[config.mk]
export PLATFORM = asap7
export DESIGN_NAME = dpram_port_arbiter_flat
export DESIGN_NICKNAME = d
export VERILOG_FILES = /design/src/rtl/dpram_port_arbiter_if.sv /design/src/rtl/dpram_port_arbiter.sv /design/src/flat_wrapper.sv
export SDC_FILE = /design/constraint.sdc
export NUM_CORES = 1
export LEC_CHECK = 0
export ABC_AREA = 0
export BUFFER_PORTS_ARGS = -buffer_cell BUFx2_ASAP7_75t_R
export CORE_ASPECT_RATIO = 0.7
export CORE_MARGIN = 1.5
export CORE_UTILIZATION = 43
export CORNER = BC
export CTS_BUF_LIST = BUFx4_ASAP7_75t_R
export DETAILED_ROUTE_END_ITERATION = 6
export HOLD_SLACK_MARGIN = 2.0
export PLACE_DENSITY_LB_ADDON = 0.05
export SLEW_MARGIN = 20
export SYNTH_ARGS = -nofsm -noshare
export SYNTH_HDL_FRONTEND = slang
export SYNTH_SLANG_ARGS = --single-unit
export TNS_END_PERCENT = 10
[constraint.sdc]
# times in ps, capacitances in fF
create_clock -name core_clk_i -period 230 [get_ports core_clk_i]
set_input_delay 23 -clock core_clk_i [delete_from_list [all_inputs] [get_ports core_clk_i]]
set_output_delay 23 -clock core_clk_i [all_outputs]
set_load 2 [all_outputs]
[src/rtl/dpram_port_arbiter_if.sv]
// Requester-side bus of the shared DPRAM core port: one instance per requester.
// The requester drives the request fields; the arbiter returns hit, rvalid and rdata.
interface dpram_port_arbiter_if #(
  parameter int unsigned ByteLength = 8,
  parameter int unsigned AddrWidth  = 32,
  parameter int unsigned DataWidth  = 32
);
  logic [AddrWidth-1:0]            addr;
  logic                            wren;
  logic [DataWidth-1:0]            wdata;
  logic [DataWidth/ByteLength-1:0] wmask;
  logic                            rden;
  logic                            lock;
  logic                            hit;
  logic                            rvalid;
  logic [DataWidth-1:0]            rdata;

  modport master (
    output addr, wren, wdata, wmask, rden, lock,
    input  hit, rvalid, rdata
  );

  modport slave (
    input  addr, wren, wdata, wmask, rden, lock,
    output hit, rvalid, rdata
  );
endinterface

[src/rtl/dpram_port_arbiter.sv]
// Two-requester round-robin arbiter for the single core-side port of the DPRAM.
// Combinational grant with bounded lock; read data returned with rvalid one cycle later.
module dpram_port_arbiter #(
  parameter int unsigned ByteLength = 8,
  parameter int unsigned AddrWidth  = 32,
  parameter int unsigned DataWidth  = 32,
  parameter int unsigned MaxBurst   = 4
) (
  input  logic                            core_clk_i,
  input  logic                            rstn_i,
  dpram_port_arbiter_if.slave             m0,
  dpram_port_arbiter_if.slave             m1,
  output logic [AddrWidth-1:0]            mem_addr_o,
  output logic                            mem_wren_o,
  output logic [DataWidth-1:0]            mem_wdata_o,
  output logic [DataWidth/ByteLength-1:0] mem_wmask_o,
  output logic                            mem_rden_o,
  input  logic [DataWidth-1:0]            mem_rdata_i
);

  localparam int unsigned CntWidth = (MaxBurst > 1) ? $clog2(MaxBurst) : 1;
  localparam logic [CntWidth-1:0] CntMax = CntWidth'(MaxBurst - 1);

  logic                 req0, req1;
  logic                 grant_vld;
  logic                 winner;
  logic                 owner_lock;

  logic                 last_q, last_d;
  logic [CntWidth-1:0]  burst_cnt_q, burst_cnt_d;
  logic                 rd_pend_q, rd_pend_d;
  logic                 rd_owner_q, rd_owner_d;
  logic [DataWidth-1:0] rdata0_q, rdata0_d;
  logic [DataWidth-1:0] rdata1_q, rdata1_d;

  // Grant decision
  always_comb begin
    req0       = m0.wren | m0.rden;
    req1       = m1.wren | m1.rden;
    grant_vld  = req0 | req1;
    owner_lock = last_q ? m1.lock : m0.lock;
    if (req0 && req1) begin
      // The last owner keeps the port only while locking and under the burst bound.
      winner = (owner_lock && (burst_cnt_q < CntMax)) ? last_q : ~last_q;
    end else begin
      winner = ~req0;
    end
  end

  assign m0.hit = grant_vld & ~winner;
  assign m1.hit = grant_vld &  winner;

  // Memory-side mux; all fields forced to zero when nobody is granted
  always_comb begin
    mem_addr_o  = '0;
    mem_wren_o  = 1'b0;
    mem_wdata_o = '0;
    mem_wmask_o = '0;
    mem_rden_o  = 1'b0;
    if (grant_vld) begin
      if (winner) begin
        mem_addr_o  = m1.addr;
        mem_wren_o  = m1.wren;
        mem_wdata_o = m1.wdata;
        mem_wmask_o = m1.wmask;
        mem_rden_o  = m1.rden;
      end else begin
        mem_addr_o  = m0.addr;
        mem_wren_o  = m0.wren;
        mem_wdata_o = m0.wdata;
        mem_wmask_o = m0.wmask;
        mem_rden_o  = m0.rden;
      end
    end
  end

  // Ownership and burst tracking
  always_comb begin
    last_d      = last_q;
    burst_cnt_d = '0;
    if (grant_vld) begin
      last_d = winner;
      if (winner == last_q) begin
        burst_cnt_d = (burst_cnt_q == CntMax) ? burst_cnt_q : burst_cnt_q + CntWidth'(1);
      end
    end
  end

  // Read return tracking and per-requester held read data
  always_comb begin
    rd_pend_d  = mem_rden_o;
    rd_owner_d = mem_rden_o ? winner : rd_owner_q;
    rdata0_d   = rdata0_q;
    rdata1_d   = rdata1_q;
    if (rd_pend_q) begin
      if (rd_owner_q) begin
        rdata1_d = mem_rdata_i;
      end else begin
        rdata0_d = mem_rdata_i;
      end
    end
  end

  always_ff @(posedge core_clk_i or negedge rstn_i) begin
    if (!rstn_i) begin
      last_q      <= 1'b1;
      burst_cnt_q <= '0;
      rd_pend_q   <= 1'b0;
      rd_owner_q  <= 1'b0;
      rdata0_q    <= '0;
      rdata1_q    <= '0;
    end else begin
      last_q      <= last_d;
      burst_cnt_q <= burst_cnt_d;
      rd_pend_q   <= rd_pend_d;
      rd_owner_q  <= rd_owner_d;
      rdata0_q    <= rdata0_d;
      rdata1_q    <= rdata1_d;
    end
  end

  // During the return cycle the RAM data is forwarded directly so rdata is valid with rvalid.
  assign m0.rvalid = rd_pend_q & ~rd_owner_q;
  assign m1.rvalid = rd_pend_q &  rd_owner_q;
  assign m0.rdata  = m0.rvalid ? mem_rdata_i : rdata0_q;
  assign m1.rdata  = m1.rvalid ? mem_rdata_i : rdata1_q;

endmodule
[src/flat_wrapper.sv]
// flat-port wrapper written by rule: the top's interface ports become plain ports
module dpram_port_arbiter_flat 
#(
  parameter int unsigned ByteLength = 8,
  parameter int unsigned AddrWidth  = 32,
  parameter int unsigned DataWidth  = 32,
  parameter int unsigned MaxBurst   = 4
)
  (core_clk_i, rstn_i, mem_addr_o, mem_wren_o, mem_wdata_o, mem_wmask_o, mem_rden_o, mem_rdata_i, m0_addr, m0_wren, m0_wdata, m0_wmask, m0_rden, m0_lock, m0_hit, m0_rvalid, m0_rdata, m1_addr, m1_wren, m1_wdata, m1_wmask, m1_rden, m1_lock, m1_hit, m1_rvalid, m1_rdata);
  dpram_port_arbiter_if #(.ByteLength(ByteLength), .AddrWidth(AddrWidth), .DataWidth(DataWidth)) m0_i ();
  dpram_port_arbiter_if #(.ByteLength(ByteLength), .AddrWidth(AddrWidth), .DataWidth(DataWidth)) m1_i ();
  input  logic core_clk_i;
  input  logic rstn_i;
  output logic [AddrWidth-1:0] mem_addr_o;
  output logic mem_wren_o;
  output logic [DataWidth-1:0] mem_wdata_o;
  output logic [DataWidth/ByteLength-1:0] mem_wmask_o;
  output logic mem_rden_o;
  input  logic [DataWidth-1:0] mem_rdata_i;
  input wire logic [$bits(m0_i.addr)-1:0] m0_addr;
  input wire logic [$bits(m0_i.wren)-1:0] m0_wren;
  input wire logic [$bits(m0_i.wdata)-1:0] m0_wdata;
  input wire logic [$bits(m0_i.wmask)-1:0] m0_wmask;
  input wire logic [$bits(m0_i.rden)-1:0] m0_rden;
  input wire logic [$bits(m0_i.lock)-1:0] m0_lock;
  output wire logic [$bits(m0_i.hit)-1:0] m0_hit;
  output wire logic [$bits(m0_i.rvalid)-1:0] m0_rvalid;
  output wire logic [$bits(m0_i.rdata)-1:0] m0_rdata;
  input wire logic [$bits(m1_i.addr)-1:0] m1_addr;
  input wire logic [$bits(m1_i.wren)-1:0] m1_wren;
  input wire logic [$bits(m1_i.wdata)-1:0] m1_wdata;
  input wire logic [$bits(m1_i.wmask)-1:0] m1_wmask;
  input wire logic [$bits(m1_i.rden)-1:0] m1_rden;
  input wire logic [$bits(m1_i.lock)-1:0] m1_lock;
  output wire logic [$bits(m1_i.hit)-1:0] m1_hit;
  output wire logic [$bits(m1_i.rvalid)-1:0] m1_rvalid;
  output wire logic [$bits(m1_i.rdata)-1:0] m1_rdata;
  assign m0_i.addr = m0_addr;
  assign m0_i.wren = m0_wren;
  assign m0_i.wdata = m0_wdata;
  assign m0_i.wmask = m0_wmask;
  assign m0_i.rden = m0_rden;
  assign m0_i.lock = m0_lock;
  assign m0_hit = m0_i.hit;
  assign m0_rvalid = m0_i.rvalid;
  assign m0_rdata = m0_i.rdata;
  assign m1_i.addr = m1_addr;
  assign m1_i.wren = m1_wren;
  assign m1_i.wdata = m1_wdata;
  assign m1_i.wmask = m1_wmask;
  assign m1_i.rden = m1_rden;
  assign m1_i.lock = m1_lock;
  assign m1_hit = m1_i.hit;
  assign m1_rvalid = m1_i.rvalid;
  assign m1_rdata = m1_i.rdata;
  dpram_port_arbiter #(.ByteLength(ByteLength), .AddrWidth(AddrWidth), .DataWidth(DataWidth), .MaxBurst(MaxBurst)) u_core (.core_clk_i(core_clk_i), .rstn_i(rstn_i), .m0(m0_i), .m1(m1_i), .mem_addr_o(mem_addr_o), .mem_wren_o(mem_wren_o), .mem_wdata_o(mem_wdata_o), .mem_wmask_o(mem_wmask_o), .mem_rden_o(mem_rden_o), .mem_rdata_i(mem_rdata_i));
endmodule
[asap7_excerpts/config.mk]
# From asap7/config.mk (excerpt)
# A value set with ?= is a default, which the design's own settings replace.
export DONT_USE_CELLS          = *x1p*_ASAP7* *xp*_ASAP7*
export DONT_USE_CELLS          += SDF* ICG*
export IO_PLACER_H             ?= M4
export IO_PLACER_V             ?= M5
export PLACE_DENSITY ?= 0.60
export MIN_ROUTING_LAYER       ?= M2
export MIN_CLK_ROUTING_LAYER   ?= M4
export MAX_ROUTING_LAYER       ?= M7
[asap7_excerpts/tech.lef]
# From asap7/lef/asap7_tech_1x_201209.lef (excerpt)
LAYER M2
  TYPE ROUTING ;
  DIRECTION HORIZONTAL ;
  WIDTH 0.018 ;
  PITCH 0.045 0.036 ;
END M2
LAYER M3
  TYPE ROUTING ;
  DIRECTION VERTICAL ;
  PITCH 0.036 ;
  WIDTH 0.018 ;
END M3
LAYER M4
  TYPE ROUTING ;
  DIRECTION HORIZONTAL ;
  PITCH 0.048 ;
  WIDTH 0.024 ;
END M4
LAYER M5
  TYPE ROUTING ;
  DIRECTION VERTICAL ;
  PITCH 0.048 ;
  WIDTH 0.024 ;
END M5
LAYER M6
  TYPE ROUTING ;
  DIRECTION HORIZONTAL ;
  PITCH 0.064 ;
  WIDTH 0.032 ;
END M6
LAYER M7
  TYPE ROUTING ;
  DIRECTION VERTICAL ;
  PITCH 0.064 ;
  WIDTH 0.032 ;
  TYPE ROUTING ;
  DIRECTION VERTICAL ;
END M7
# From asap7/lef/asap7sc7p5t_28_R_1x_220121a.lef (excerpt)
SITE asap7sc7p5t
  CLASS CORE ;
  SIZE 0.054 BY 0.270 ;
END asap7sc7p5t
[asap7_excerpts/setRC.tcl]
# From asap7/setRC.tcl (excerpt)
# kohm/um and fF/um, for estimates until the routed wires are extracted.
set_layer_rc -layer M2 -resistance 4.62311E-02 -capacitance 1.84542E-01
set_layer_rc -layer M3 -resistance 3.63251E-02 -capacitance 1.53955E-01
set_layer_rc -layer M4 -resistance 2.03083E-02 -capacitance 1.89434E-01
set_layer_rc -layer M5 -resistance 1.93005E-02 -capacitance 1.71593E-01
set_layer_rc -layer M6 -resistance 1.18619E-02 -capacitance 1.76146E-01
set_layer_rc -layer M7 -resistance 1.25311E-02 -capacitance 1.47030E-01
set_wire_rc -signal -resistance 3.23151E-02 -capacitance 1.73323E-01
set_wire_rc -clock -resistance 5.13971E-02 -capacitance 1.44549E-01
[asap7_excerpts/cells.lib]
/* Parts of the Liberty data used for synthesis and timing (excerpt, values as in the source).
   Cells: for some kinds of gate, the type with the most instances after synthesis of the first run.
   Some cells of the worst setup path after layout of the first run are included. Delay tables are
   given for some arcs of that path. Units and nominal conditions, the same in each file, are given
   once. Other cells, attributes and tables are omitted. */
/* asap7/lib/NLDM/asap7sc7p5t_AO_RVT_FF_nldm_211120.lib.gz */
library (asap7sc7p5t_AO_RVT_FF_nldm_211120) {
  delay_model : table_lookup;
  capacitive_load_unit (1,ff);
  leakage_power_unit : "1pW";
  time_unit : "1ps";
  voltage_unit : "1V";
  nom_temperature : 0;
  nom_voltage : 0.77;
  operating_conditions (PVT_0P77V_0C) {
    process : 1;
    temperature : 0;
    voltage : 0.77;
  }
  cell (AO21x1_ASAP7_75t_R) {
    area : 0.08748;
    leakage_power () {
      value : 82.0151;
    }
    pin (Y) {
      direction : output;
      function : "(A1 * A2) + (B)";
      max_capacitance : 46.08;
    }
    pin (A1) {
      direction : input;
      capacitance : 0.620008;
    }
    pin (A2) {
      direction : input;
      capacitance : 0.634173;
    }
    pin (B) {
      direction : input;
      capacitance : 0.634463;
    }
  }
}
/* asap7/lib/NLDM/asap7sc7p5t_INVBUF_RVT_FF_nldm_220122.lib.gz */
library (asap7sc7p5t_INVBUF_RVT_FF_nldm_211120) {
  lu_table_template (delay_template_7x7_x1) {
    variable_1 : input_net_transition;
    variable_2 : total_output_net_capacitance;
  }
  cell (BUFx2_ASAP7_75t_R) {
    area : 0.0729;
    leakage_power () {
      value : 86.9786;
    }
    pin (Y) {
      direction : output;
      function : "A";
      max_capacitance : 92.16;
    }
    pin (A) {
      direction : input;
      capacitance : 0.577042;
    }
  }
  cell (BUFx3_ASAP7_75t_R) {
    area : 0.08748;
    pin (Y) {
      direction : output;
      function : "A";
      max_capacitance : 92.16;
      timing () {
        related_pin : "A";
        timing_sense : positive_unate;
        timing_type : combinational;
        cell_fall (delay_template_7x7_x1) {
          index_1 ("5, 10, 20, 40, 80, 160, 320");
          index_2 ("1.44, 2.88, 5.76, 11.52, 23.04, 46.08, 92.16");
          values ( \
            "12.1753, 13.7857, 16.5021, 21.2998, 30.376, 48.2728, 83.9723", \
            "13.7892, 15.4008, 18.1104, 22.91, 31.9999, 49.9048, 85.5989", \
            "16.8735, 18.4813, 21.196, 26.0084, 35.091, 52.977, 88.6855", \
            "21.4569, 23.1935, 26.0286, 30.9357, 40.0614, 57.9568, 93.6266", \
            "27.9178, 29.7985, 32.795, 37.8172, 47.0131, 64.9496, 100.498", \
            "36.7644, 38.8452, 42.1467, 47.4446, 56.6964, 74.5096, 110.114", \
            "49.6091, 51.953, 55.6697, 61.3955, 71.0156, 88.8578, 124.479" \
          );
        }
      }
    }
    pin (A) {
      direction : input;
      capacitance : 0.693513;
    }
  }
}
/* asap7/lib/NLDM/asap7sc7p5t_SIMPLE_RVT_FF_nldm_211120.lib.gz */
library (asap7sc7p5t_SIMPLE_RVT_FF_nldm_250407) {
  cell (NOR2x1_ASAP7_75t_R) {
    area : 0.08748;
    cell_leakage_power : 45.8729;
    leakage_power () {
      value : 45.8729;
    }
    pin (Y) {
      direction : output;
      function : "(!A * !B)";
      max_capacitance : 46.08;
    }
    pin (A) {
      direction : input;
      capacitance : 1.08944;
    }
    pin (B) {
      direction : input;
      capacitance : 1.10419;
    }
  }
}
/* asap7/lib/NLDM/asap7sc7p5t_SEQ_RVT_FF_nldm_220123.lib */
library (asap7sc7p5t_SEQ_RVT_FF_nldm_220123) {
  lu_table_template (delay_template_7x7) {
    variable_1 : input_net_transition;
    variable_2 : total_output_net_capacitance;
  }
  cell (DFFASRHQNx1_ASAP7_75t_R) {
    area : 0.37908;
    leakage_power () {
      value : 190.671;
    }
    pin (QN) {
      direction : output;
      function : "IQN";
      max_capacitance : 46.08;
      timing () {
        related_pin : "CLK";
        timing_sense : non_unate;
        timing_type : rising_edge;
        cell_fall (delay_template_7x7) {
          index_1 ("5, 10, 20, 40, 80, 160, 320");
          index_2 ("0.72, 1.44, 2.88, 5.76, 11.52, 23.04, 46.08");
          values ( \
            "36.5224, 40.4407, 46.7566, 56.3899, 71.9257, 99.6584, 153.253", \
            "38.0546, 41.9779, 48.2945, 57.9249, 73.4601, 101.169, 154.744", \
            "40.8568, 44.7739, 51.0991, 60.73, 76.2625, 103.966, 157.508", \
            "45.0069, 48.9207, 55.2367, 64.8754, 80.4174, 108.155, 161.747", \
            "50.5199, 54.4289, 60.7485, 70.3828, 85.9414, 113.695, 167.257", \
            "57.7569, 61.6462, 67.9493, 77.5765, 93.1119, 120.851, 174.49", \
            "66.8251, 70.6945, 76.9778, 86.5942, 102.135, 129.85, 183.41" \
          );
        }
      }
    }
    pin (CLK) {
      direction : input;
      capacitance : 0.503152;
    }
    pin (D) {
      direction : input;
      capacitance : 0.623429;
    }
    pin (RESETN) {
      direction : input;
      capacitance : 0.802909;
    }
    pin (SETN) {
      direction : input;
      capacitance : 1.16446;
    }
    ff (IQN,IQNN) {
      clear : "!SETN";
      clocked_on : "CLK";
      next_state : "!D";
      preset : "!RESETN";
    }
  }
}
* Yosys cells after proc, flatten, opt, wreduce, memory -nomap -nowiden *
Cells that the tools add are included.

cells by class
  add/sub/neg operators = 1
  $mul = 0
  div/mod/pow operators = 0
  magnitude comparators = 1
  eq/ne operators = 3
  shift operators = 0
  mux-type cells = 18
  bitwise operators = 11
  reductions and logical operators = 4

operators with widths
  cell                                           number
  2-to-1 mux 32 bit                              6
  2-to-1 mux 4 bit                               2
  2-to-1 mux 1 bit                               7
  2-to-1 mux 2 bit                               3
  bitwise AND 1 bit                              4
  NOT 1 bit                                      4
  AND reduction 2 bit                            2
  inequality test 3 bit (second input constant)  1
  bitwise OR 1 bit                               3
  adder 2 x 1 -> 2 bit (second input constant)   1
  equality test 2 bit (second input constant)    1
  logical AND 1 bit                              2
  < comparator 2 bit (second input constant)     1
  equality test 1 bit                            1

word-level totals
  flip-flop bits (word level) = 69
  bits in latches = 0
  bits in writable memories = 0
  memory bits (read-only) = 0
  input bits = 176
  logic and storage cells = 44
  memories kept = 0

* Longest topological paths before layout *
Gate-level depths: netlist of the first run.

  depth after elaboration = 7
  depth in mapped cells = 6
  mapped depth without buffers = 5

* Worst setup path before layout of the first run *
No wires, ideal clock.

  kind = register -> output
  start point = register u_core.last_q
  end point = output port mem_wdata_o[15]
  arrival = 180.7 ps
  required time = 207.0 ps
  path slack = 26.3 ps
  cell stages (with the launch flop) = 7
  cells stage by stage = DFFASRHQNx1 > OA211x2 > AO221x2 > OAI21x1 > BUFx6f > BUFx6f > AO32x2

between the ends
  word-level cells in the longest chain between the ends = 6

ends and longest elaborated chain
  item                    line                       text
  from (decl)             dpram_port_arbiter.sv:29   logic last_q, last_d;
  from (signal assigned)  dpram_port_arbiter.sv:113  last_q <= last_d;
  2-to-1 mux 1 bit        dpram_port_arbiter.sv:41   owner_lock = last_q ? m1.lock : m0.lock;
  logical AND 1 bit       dpram_port_arbiter.sv:44   winner = (owner_lock && (burst_cnt_q < CntMax)) ? last_q : ~last_q;
  2-to-1 mux 1 bit (*)    dpram_port_arbiter.sv:44
  2-to-1 mux 1 bit (*)    dpram_port_arbiter.sv:42   if (req0 && req1) begin
  2-to-1 mux 32 bit (*)   dpram_port_arbiter.sv:61   if (winner) begin
  2-to-1 mux 32 bit (*)   dpram_port_arbiter.sv:60   if (grant_vld) begin
  to (decl)               flat_wrapper.sv:16         output logic [DataWidth-1:0] mem_wdata_o;

Mark *: on every way between the ends. The rest lies on a longest branch, timed or not.

* Final worst setup path of the first run *
  start point = register u_core.burst_cnt_q[0]
  end point = output port mem_wdata_o[22]

between the ends
  word-level cells in the longest chain between the ends = 6

ends and longest elaborated chain
  item                    line                       text
  from (decl)             dpram_port_arbiter.sv:30   logic [CntWidth-1:0] burst_cnt_q, burst_cnt_d;
  from (signal assigned)  dpram_port_arbiter.sv:114  burst_cnt_q <= burst_cnt_d;
  < comparator 2 bit      dpram_port_arbiter.sv:44
  logical AND 1 bit       dpram_port_arbiter.sv:44
  2-to-1 mux 1 bit        dpram_port_arbiter.sv:44
  2-to-1 mux 1 bit        dpram_port_arbiter.sv:42
  2-to-1 mux 32 bit       dpram_port_arbiter.sv:61
  2-to-1 mux 32 bit       dpram_port_arbiter.sv:60

No other way between the ends.

* The excerpt's cells in the synthesized netlist of the first run *
instances and area
  cell              number  area of all instances (um^2)
  DFFASRHQNx1       69      26.157
  AO21x1            66      5.774
  NOR2x1            66      5.774
  BUFx2             26      1.895
  BUFx3             7       0.612
  other types (17)  98      10.906
  all cells         332     51.117

* Worst setup path after layout of the first run, arc by arc *
With extracted wires. A load is pins plus wire; the timer also models wire resistance, so a delay can differ from the table's value at that load.

start of the path
  kind = register -> output
  launch clock arrival = 45.6 ps

arc by arc
  cell         timing arc  transitions   wire delay to the input (ps)  input transition (ps)  fanout  load (fF)  cell delay (ps)  output arrival (ps)
  DFFASRHQNx1  CLK to QN   rise to fall  0.0                           16.2                   3       2.78       49.5             95.1
  OA211x2      A2 to Y     fall to fall  0.2                           26.7                   2       1.38       28.3             123.6
  AO221x2      C to Y      fall to fall  0.1                           10.9                   4       4.70       32.8             156.5
  BUFx10       A to Y      fall to fall  0.3                           19.5                   50      32.49      24.0             180.7
  AO32x2       A3 to Y     fall to fall  11.0                          42.0                   1       0.98       34.4             226.1
  BUFx3        A to Y      fall to fall  0.1                           10.3                   1       2.43       14.9             241.0

at the end point
  arrival = 241.4 ps
  required time = 207.0 ps
  path slack = -34.4 ps

==> results.py, run 1 <==
metrics = {
    "outcome": {
        "status": "complete, but fails checks",
        "violations": "setup timing",
    },
    "yosys": {
        "yosysUniqueCellTypes": 22,
        "ys_seq_area_share_pct": 51.2,
        "synthArstFlopShare_pct": 100,
        "synth_top_area_share_pct": 51.2,
        "yosys.area.top_type": "DFFASRHQNx1",
        "synth_common_cells": "DFFASRHQNx1, AO21x1, NOR2x1, AO32x1, BUFx2",
        "yosysWarnings": 1,
        "ys_ff_latch": 69,
        "ys_top_cells_by_area": "DFFASRHQNx1, AO32x1, AO21x1",
        "yosysMostFrequentCell": "DFFASRHQNx1",
        "synthCells": 332,
        "synth_ff_type": "DFFASRHQNx1",
        "syn_area_sq_um": 51.1,
        "synth_area_per_cell_sq_um": 0.154,
    },
    "job": {
        "maxCapViolCount": 0,
    },
    "drt": {
        "wire_per_inst_um": 2.48,
        "vias_per_cell": 6.91,
        "drt_pass1_iterations": 4,
        "vias": 5661,
        "drtIter0Drc": 192,
        "ant_nets": 0,
        "routed_wl_um": 2030,
        "drc": 0,
    },
    "placement": {
        "gp_congestion": 0.658,
        "io_buffers": 313,
        "placed_cell_area_sq_um": 77.6,
        "place_inst": 759,
        "dp_hpwl_um": 1620,
    },
    "timing": {
        "report.final.setup_viol": 102,
        "min_period_ps": 264,
        "min_period_over_period_pct": 115,
        "relSlewSlack_pct": 68.9,
        "hold-worst-slack_ps": 3.41,
        "tns_ps": -2152,
        "slew_violations": 0,
        "tightestPinTransition_ps": 99.6,
        "fin_skew_ps": 2.30,
        "max_freq_ghz": 3.78,
        "setup_ws_ps": -34.4,
        "rsz0062_at_grt": "true",
        "hold_violations": 0,
    },
    "grt": {
        "grt_pass1_wl_um": 3000,
        "grt-ovfl-total": 0,
        "track_usage_pct": 12.2,
        "grt_max_degree": 69,
        "grt_pass1_vias": 5424,
    },
    "setup_path": {
        "setup.worst_path.end_class": "primary output",
        "start_kind": "register",
        "path_buf_inv": 2,
        "crit_arrival_ps": 241,
        "critical_path_class": "reg2out",
        "crit_slowest_cell": "DFFASRHQNx1",
        "path_cells": "OA211x2 > AO221x2 > BUFx10 > AO32x2 > BUFx3",
        "cp.required_ps": 207,
        "cp_top_family": "compound AO/OA/AOI/OAI gates",
        "cp_max_fo": 50,
        "critPathMaxStageDelay_ps": 50,
    },
    "die": {
        "fp-row-count": 33,
        "start_util_pct": 44.1,
        "die_h_um": 12.1,
        "dieArea_sq_um": 194,
        "dieWidth_um": 16.0,
        "fp.coreArea_sq_um": 116,
        "ios": 314,
    },
    "clocking": {
        "htreeDepth": 3,
        "clockBufferDepth": 2,
        "cts_tree": "built",
        "clock_latency_ps": 46,
        "cts_sinks": 69,
        "cts_made_buffers": 9,
        "clk_pin_slew_ps": 16,
        "ctsRootBufferMaster": "BUFx4",
    },
    "cells_and_area": {
        "nets": 924,
        "syn2layout_area_growth_pct": 64.5,
        "instances_no_fill": 819,
        "antennaDiodeCount": 0,
        "fillers": 637,
        "drive_gt1_share_pct": 54.6,
        "final_area_sq_um": 84.1,
    },
    "min_path": {
        "hp-class": "in2reg",
    },
    "power_and_ir_drop": {
        "p_leak_nw": 39.2,
        "power.density_nw_per_um2": 26400,
        "ir_drop_uv": 6170,
    },
}
cell families (layout without fill, tap and decap cells):
family | after synthesis | after routing | synth area share, %
AO/OA/AOI/OAI | 145 | 145 | 29.8
buffers and inverters | 43 | 396 | 6.30
flip-flops | 69 | 69 | 51.2
other | 1 | 69 | 0.0856
AND/OR/NAND/NOR | 74 | 74 | 12.7
cell type report:
class / count / area, sq um / share of cell area, %
Sequential cell: 69 / 26.2 / 31.1
Timing Repair Buffer: 373 / 29.4 / 35.0
Inverter: 7 / 0.335 / 0.399
Multi-Input combinational cell: 219 / 21.9 / 26.0
Clock inverter: 7 / 0.408 / 0.486
Tap cell: 66 / 1.92 / 2.29
Clock buffer: 9 / 0.919 / 1.09
Tie cell: 69 / 3.02 / 3.59
metal layers:
layer / track usage (%) / share of wire (%) / vias up / wire length (um)
M2: 22.8 / 29 / 2831 / 586
M3: 20.0 / 40 / 598 / 818
M7: 0 / 0 / - / 0
M5: 9.48 / 13 / 6 / 274
M6: 0.314 / 0.30 / 4 / 6
M4: 8.88 / 17 / 216 / 344
M1: - / - / 2006 / -
cells in the final DEF, fill, tap and decap left out, types with 2 or more instances in the layout:
cell type / synthesis / layout
BUFx6f: 2 / 7
NOR2x2: 0 / 2
OAI21x1: 2 / 2
BUFx2: 26 / 277
NAND2x1: 5 / 4
AO32x1: 58 / 58
BUFx3: 7 / 85
BUFx10: 0 / 2
BUFx4: 0 / 9
INVx2: 0 / 7
NOR2x1: 66 / 64
INVx1: 7 / 6
AO21x1: 66 / 66
AO32x2: 10 / 10
OA21x2: 4 / 4
DFFASRHQNx1: 69 / 69
TIEHIx1: 1 / 69
worst register-to-register path: stages (launching register included):
cell and delay (ps):
DFFASRHQNx1 50, OA211x2 29, AO221x2 33, BUFx4f 24
NAND2x1 19, AO22x1 20, BUFx3 14
path summary, 6_finish.rpt:
check | startpoint | end | slack, ps | cells past startpoint
worst max register to register | u_core.burst_cnt_q[0]$_DFFE_PN0P_ | u_core.rd_pend_q$_DFF_PN0_ | 31 | 6
worst max-delay path | u_core.burst_cnt_q[0]$_DFFE_PN0P_ | mem_wdata_o[22] | -34 | 5
max in group asynchronous | rstn_i | u_core.rdata1_q[5]$_DFFE_PN0P_ | 169 | 5
worst min register to register | u_core.rdata0_q[7]$_DFFE_PN0P_ | u_core.rdata0_q[7]$_DFFE_PN0P_ | 47 | 2
worst min-delay path | mem_rdata_i[17] | u_core.rdata0_q[17]$_DFFE_PN0P_ | 3 | 3
min in group asynchronous | rstn_i | u_core.last_q$_DFFE_PN1P_ | 8 | 4
power by group:
group	internal (mW)	leakage [nW]	switching [mW]	total [mW]
Clock	0.103	0.913	0.157	0.259
Sequential	0.669	7.93	0.0859	0.755
Combinational	0.616	30.4	0.590	1.21
Total	1.39	39.2	0.832	2.22
sequential cells by signal (all words and copies together), names as in the netlist:
name,count
u_core.burst_cnt_q,2
u_core.last_q,1
u_core.rd_owner_q,1
u_core.rd_pend_q,1
u_core.rdata0_q,32
u_core.rdata1_q,32
per-stage QoR:
| stage | power, mW | worst slack, ps | utilization (%) |
|---|---|---|---|
| after global routing | 2.30 | -37.0 | 72.5 |
| final | 2.22 | -34.4 | 72.5 |
| after floorplan | 1.45 | 26.3 | - |
| after detailed placement | 1.88 | 10.0 | 66.9 |
| after CTS | 2.22 | -26.7 | 72.1 |
| after global placement | 1.87 | 13.8 | 66.9 |
repair_timing:
item                                    4_1_cts  5_1_grt
hold buffers                                 39        3
pin swaps                                    57        8
hold endpoints to repair                     83        3
gates resized for setup                      90        6
endpoints found under the setup margin      103      132
setup buffers                                 1        1
No activity file was read; power rests on OpenSTA's default activity.
==> run 2, diff against run 1 <==
--- a/config.mk
+++ b/config.mk
@@ -9,9 +9,8 @@
 export BUFFER_PORTS_ARGS = -buffer_cell BUFx2_ASAP7_75t_R
 export CORE_ASPECT_RATIO = 0.7
 export CORE_MARGIN = 1.5
-export CORE_UTILIZATION = 43
+export CORE_UTILIZATION = 42
 export CORNER = BC
-export CTS_BUF_LIST = BUFx4_ASAP7_75t_R
 export DETAILED_ROUTE_END_ITERATION = 6
 export HOLD_SLACK_MARGIN = 2.0
 export PLACE_DENSITY_LB_ADDON = 0.05
==> run 2 against run 1 <==
Against the previous run:
- the flow still finishes with violations (setup timing)
- largest power group unchanged
- cell count grew 4.0%
- critical path type unchanged
- flip-flop and latch count is the same
- final area grew 5.4%
- die area grew 1.9%
- clock skew grew 0.68 ps
==> results.py, run 2 (same netlist as run 1, synthesis figures left out) <==
metrics = {
    "outcome": {
        "status": "complete, but fails checks",
        "violations": "setup timing",
    },
    "drt": {
        "vias": 5883,
        "drc": 0,
        "vias_per_cell": 6.90,
        "ant_nets": 0,
        "drtIter0Drc": 156,
        "wire_per_inst_um": 2.57,
        "drt_pass1_iterations": 4,
        "routed_wl_um": 2190,
    },
    "min_path": {
        "hp-class": "in2reg",
    },
    "die": {
        "dieArea_sq_um": 198,
        "fp.coreArea_sq_um": 117,
        "ios": 314,
        "die_h_um": 12.2,
        "start_util_pct": 43.7,
        "fp-row-count": 33,
        "dieWidth_um": 16.2,
    },
    "cells_and_area": {
        "fillers": 604,
        "utilization_pct": 75.8,
        "nets": 957,
        "mostFrequentLayoutCell": "BUFx2",
        "final_cell_mix": "BUFx2, BUFx3, DFFASRHQNx1, TIEHIx1, AO21x1",
        "multiInputGateArea_sq_um": 22.2,
        "antennaDiodeCount": 0,
        "syn2layout_area_growth_pct": 73.3,
        "ff_latch_area_sq_um": 26.2,
        "drive_gt1_share_pct": 57.1,
        "reg.largest.list": "u_core.rdata0_q (32), u_core.rdata1_q (32), u_core.burst_cnt_q (2)",
    },
    "clocking": {
        "clockBufferDepth": 2,
        "clock_latency_ps": 46,
        "cts_made_buffers": 9,
        "htreeDepth": 3,
        "cts_sinks": 69,
        "cts_tree": "built",
        "ctsRootBufferMaster": "BUFx4",
        "clk_pin_slew_ps": 18,
    },
    "setup_path": {
        "setup.worst_path.end_class": "primary output",
        "start_kind": "register",
        "cp_max_fo": 29,
        "critical_path_class": "reg2out",
        "crit_slowest_cell": "DFFASRHQNx1",
        "cp.required_ps": 207,
        "reg2reg_slack_ps": 33,
        "cp_top_family": "compound AO/OA/AOI/OAI gates",
        "path_cells": "OA211x2 > AO221x2 > OAI21x1 > BUFx6f > AO32x2 > BUFx3",
        "crit_arrival_ps": 241,
        "path_buf_inv": 2,
        "critPathMaxStageDelay_ps": 50,
    },
    "power_and_ir_drop": {
        "power_mw": 2.41,
        "ir_drop_uv": 7900,
        "power.density_nw_per_um2": 27200,
        "p_leak_nw": 43.1,
    },
    "timing": {
        "report.final.setup_viol": 111,
        "slew_violations": 0,
        "hold_violations": 0,
        "hold-worst-slack_ps": 2.91,
        "min_period_over_period_pct": 115,
        "setup_ws_ps": -34.2,
        "max_freq_ghz": 3.78,
        "tightestPinTransition_ps": 112,
        "rsz0062_at_grt": "true",
        "fin_skew_ps": 2.98,
        "min_period_ps": 264,
        "relSlewSlack_pct": 65.0,
    },
    "grt": {
        "track_usage_pct": 12.1,
        "grt_pass1_vias": 5404,
        "grt_pass1_wl_um": 3000,
        "grt_max_degree": 70,
        "grt-ovfl-total": 0,
    },
    "job": {
        "maxCapViolCount": 0,
    },
    "placement": {
        "dp_hpwl_um": 1710,
        "post-place-ws_ps": 16.2,
        "io_buffers": 313,
        "gp_congestion": 0.644,
    },
}
[run 2: changes by cell type in the layout (fill, tap and decap cells not counted), sizes merged]
cell and change:
BUF +35, INV -2
[run 2: metal layers]
metal | global-route usage (%) | vias up | routed length, um
M7 | 0 | - | 0
M6 | 1.22 | 6 | 21
M5 | 9.97 | 12 | 294
M4 | 8.68 | 218 | 360
M3 | 19.8 | 657 | 886
M2 | 22.1 | 2918 | 625
M1 | - | 2072 | -
[run 2: stage by stage]
stage	instances	TNS, ps	area [sq um]
global placement	761	0	78.0
floorplan	400	0	54.1
detailed placement	761	0	78.0
global route	852	-2855	88.6
finish	852	-2068	88.6
CTS	822	-2503	83.6
[run 2: tightest hold or removal path, delay by kind of cell]
| family | cells | cell delay (ps) |
|---|---|---|
| buffers and inverters | 2 | 23 |
| AO/OA/AOI/OAI | 1 | 16 |
[run 2: layout make-up]
| cell class | count | share of cell area, % |
|---|---|---|
| inverters | 7 | 0.395 |
| clock buffers | 11 | 1.43 |
| clock inverters | 5 | 0.461 |
| repair buffers | 406 | 37.6 |
| well taps | 66 | 2.17 |
| flip-flops and latches | 69 | 29.5 |
| tie cells | 69 | 3.41 |
| multi-input cells | 219 | 25.0 |
[run 2: path summary, 6_finish.rpt]
check,startpoint,endpoint,depth (start not counted)
max in group asynchronous,rstn_i,u_core.rdata1_q[10]$_DFFE_PN0P_,4
min in group asynchronous,rstn_i,u_core.rdata0_q[15]$_DFFE_PN0P_,3
min reg2reg,u_core.rdata0_q[7]$_DFFE_PN0P_,u_core.rdata0_q[7]$_DFFE_PN0P_,2
max reg2reg,u_core.burst_cnt_q[1]$_DFFE_PN0P_,u_core.rd_pend_q$_DFF_PN0_,6
min,mem_rdata_i[6],u_core.rdata0_q[6]$_DFFE_PN0P_,3
max,u_core.burst_cnt_q[1]$_DFFE_PN0P_,mem_wdata_o[15],6
[run 2: repair_timing]
item,in CTS,in global routing
resized for setup,38,81
setup endpoints to repair,129,132
cloned,0,6
pin swaps,26,25
hold buffers,44,6
setup buffers,1,18
endpoints found under the hold margin,92,7
[run 2: power breakdown]
| part | internal (mW) | leakage [nW] | switching (mW) | total [mW] |
|---|---|---|---|---|
| clock | 0.145 | 1.28 | 0.168 | 0.313 |
| sequential | 0.668 | 7.93 | 0.0891 | 0.758 |
| combinational | 0.718 | 33.9 | 0.622 | 1.34 |
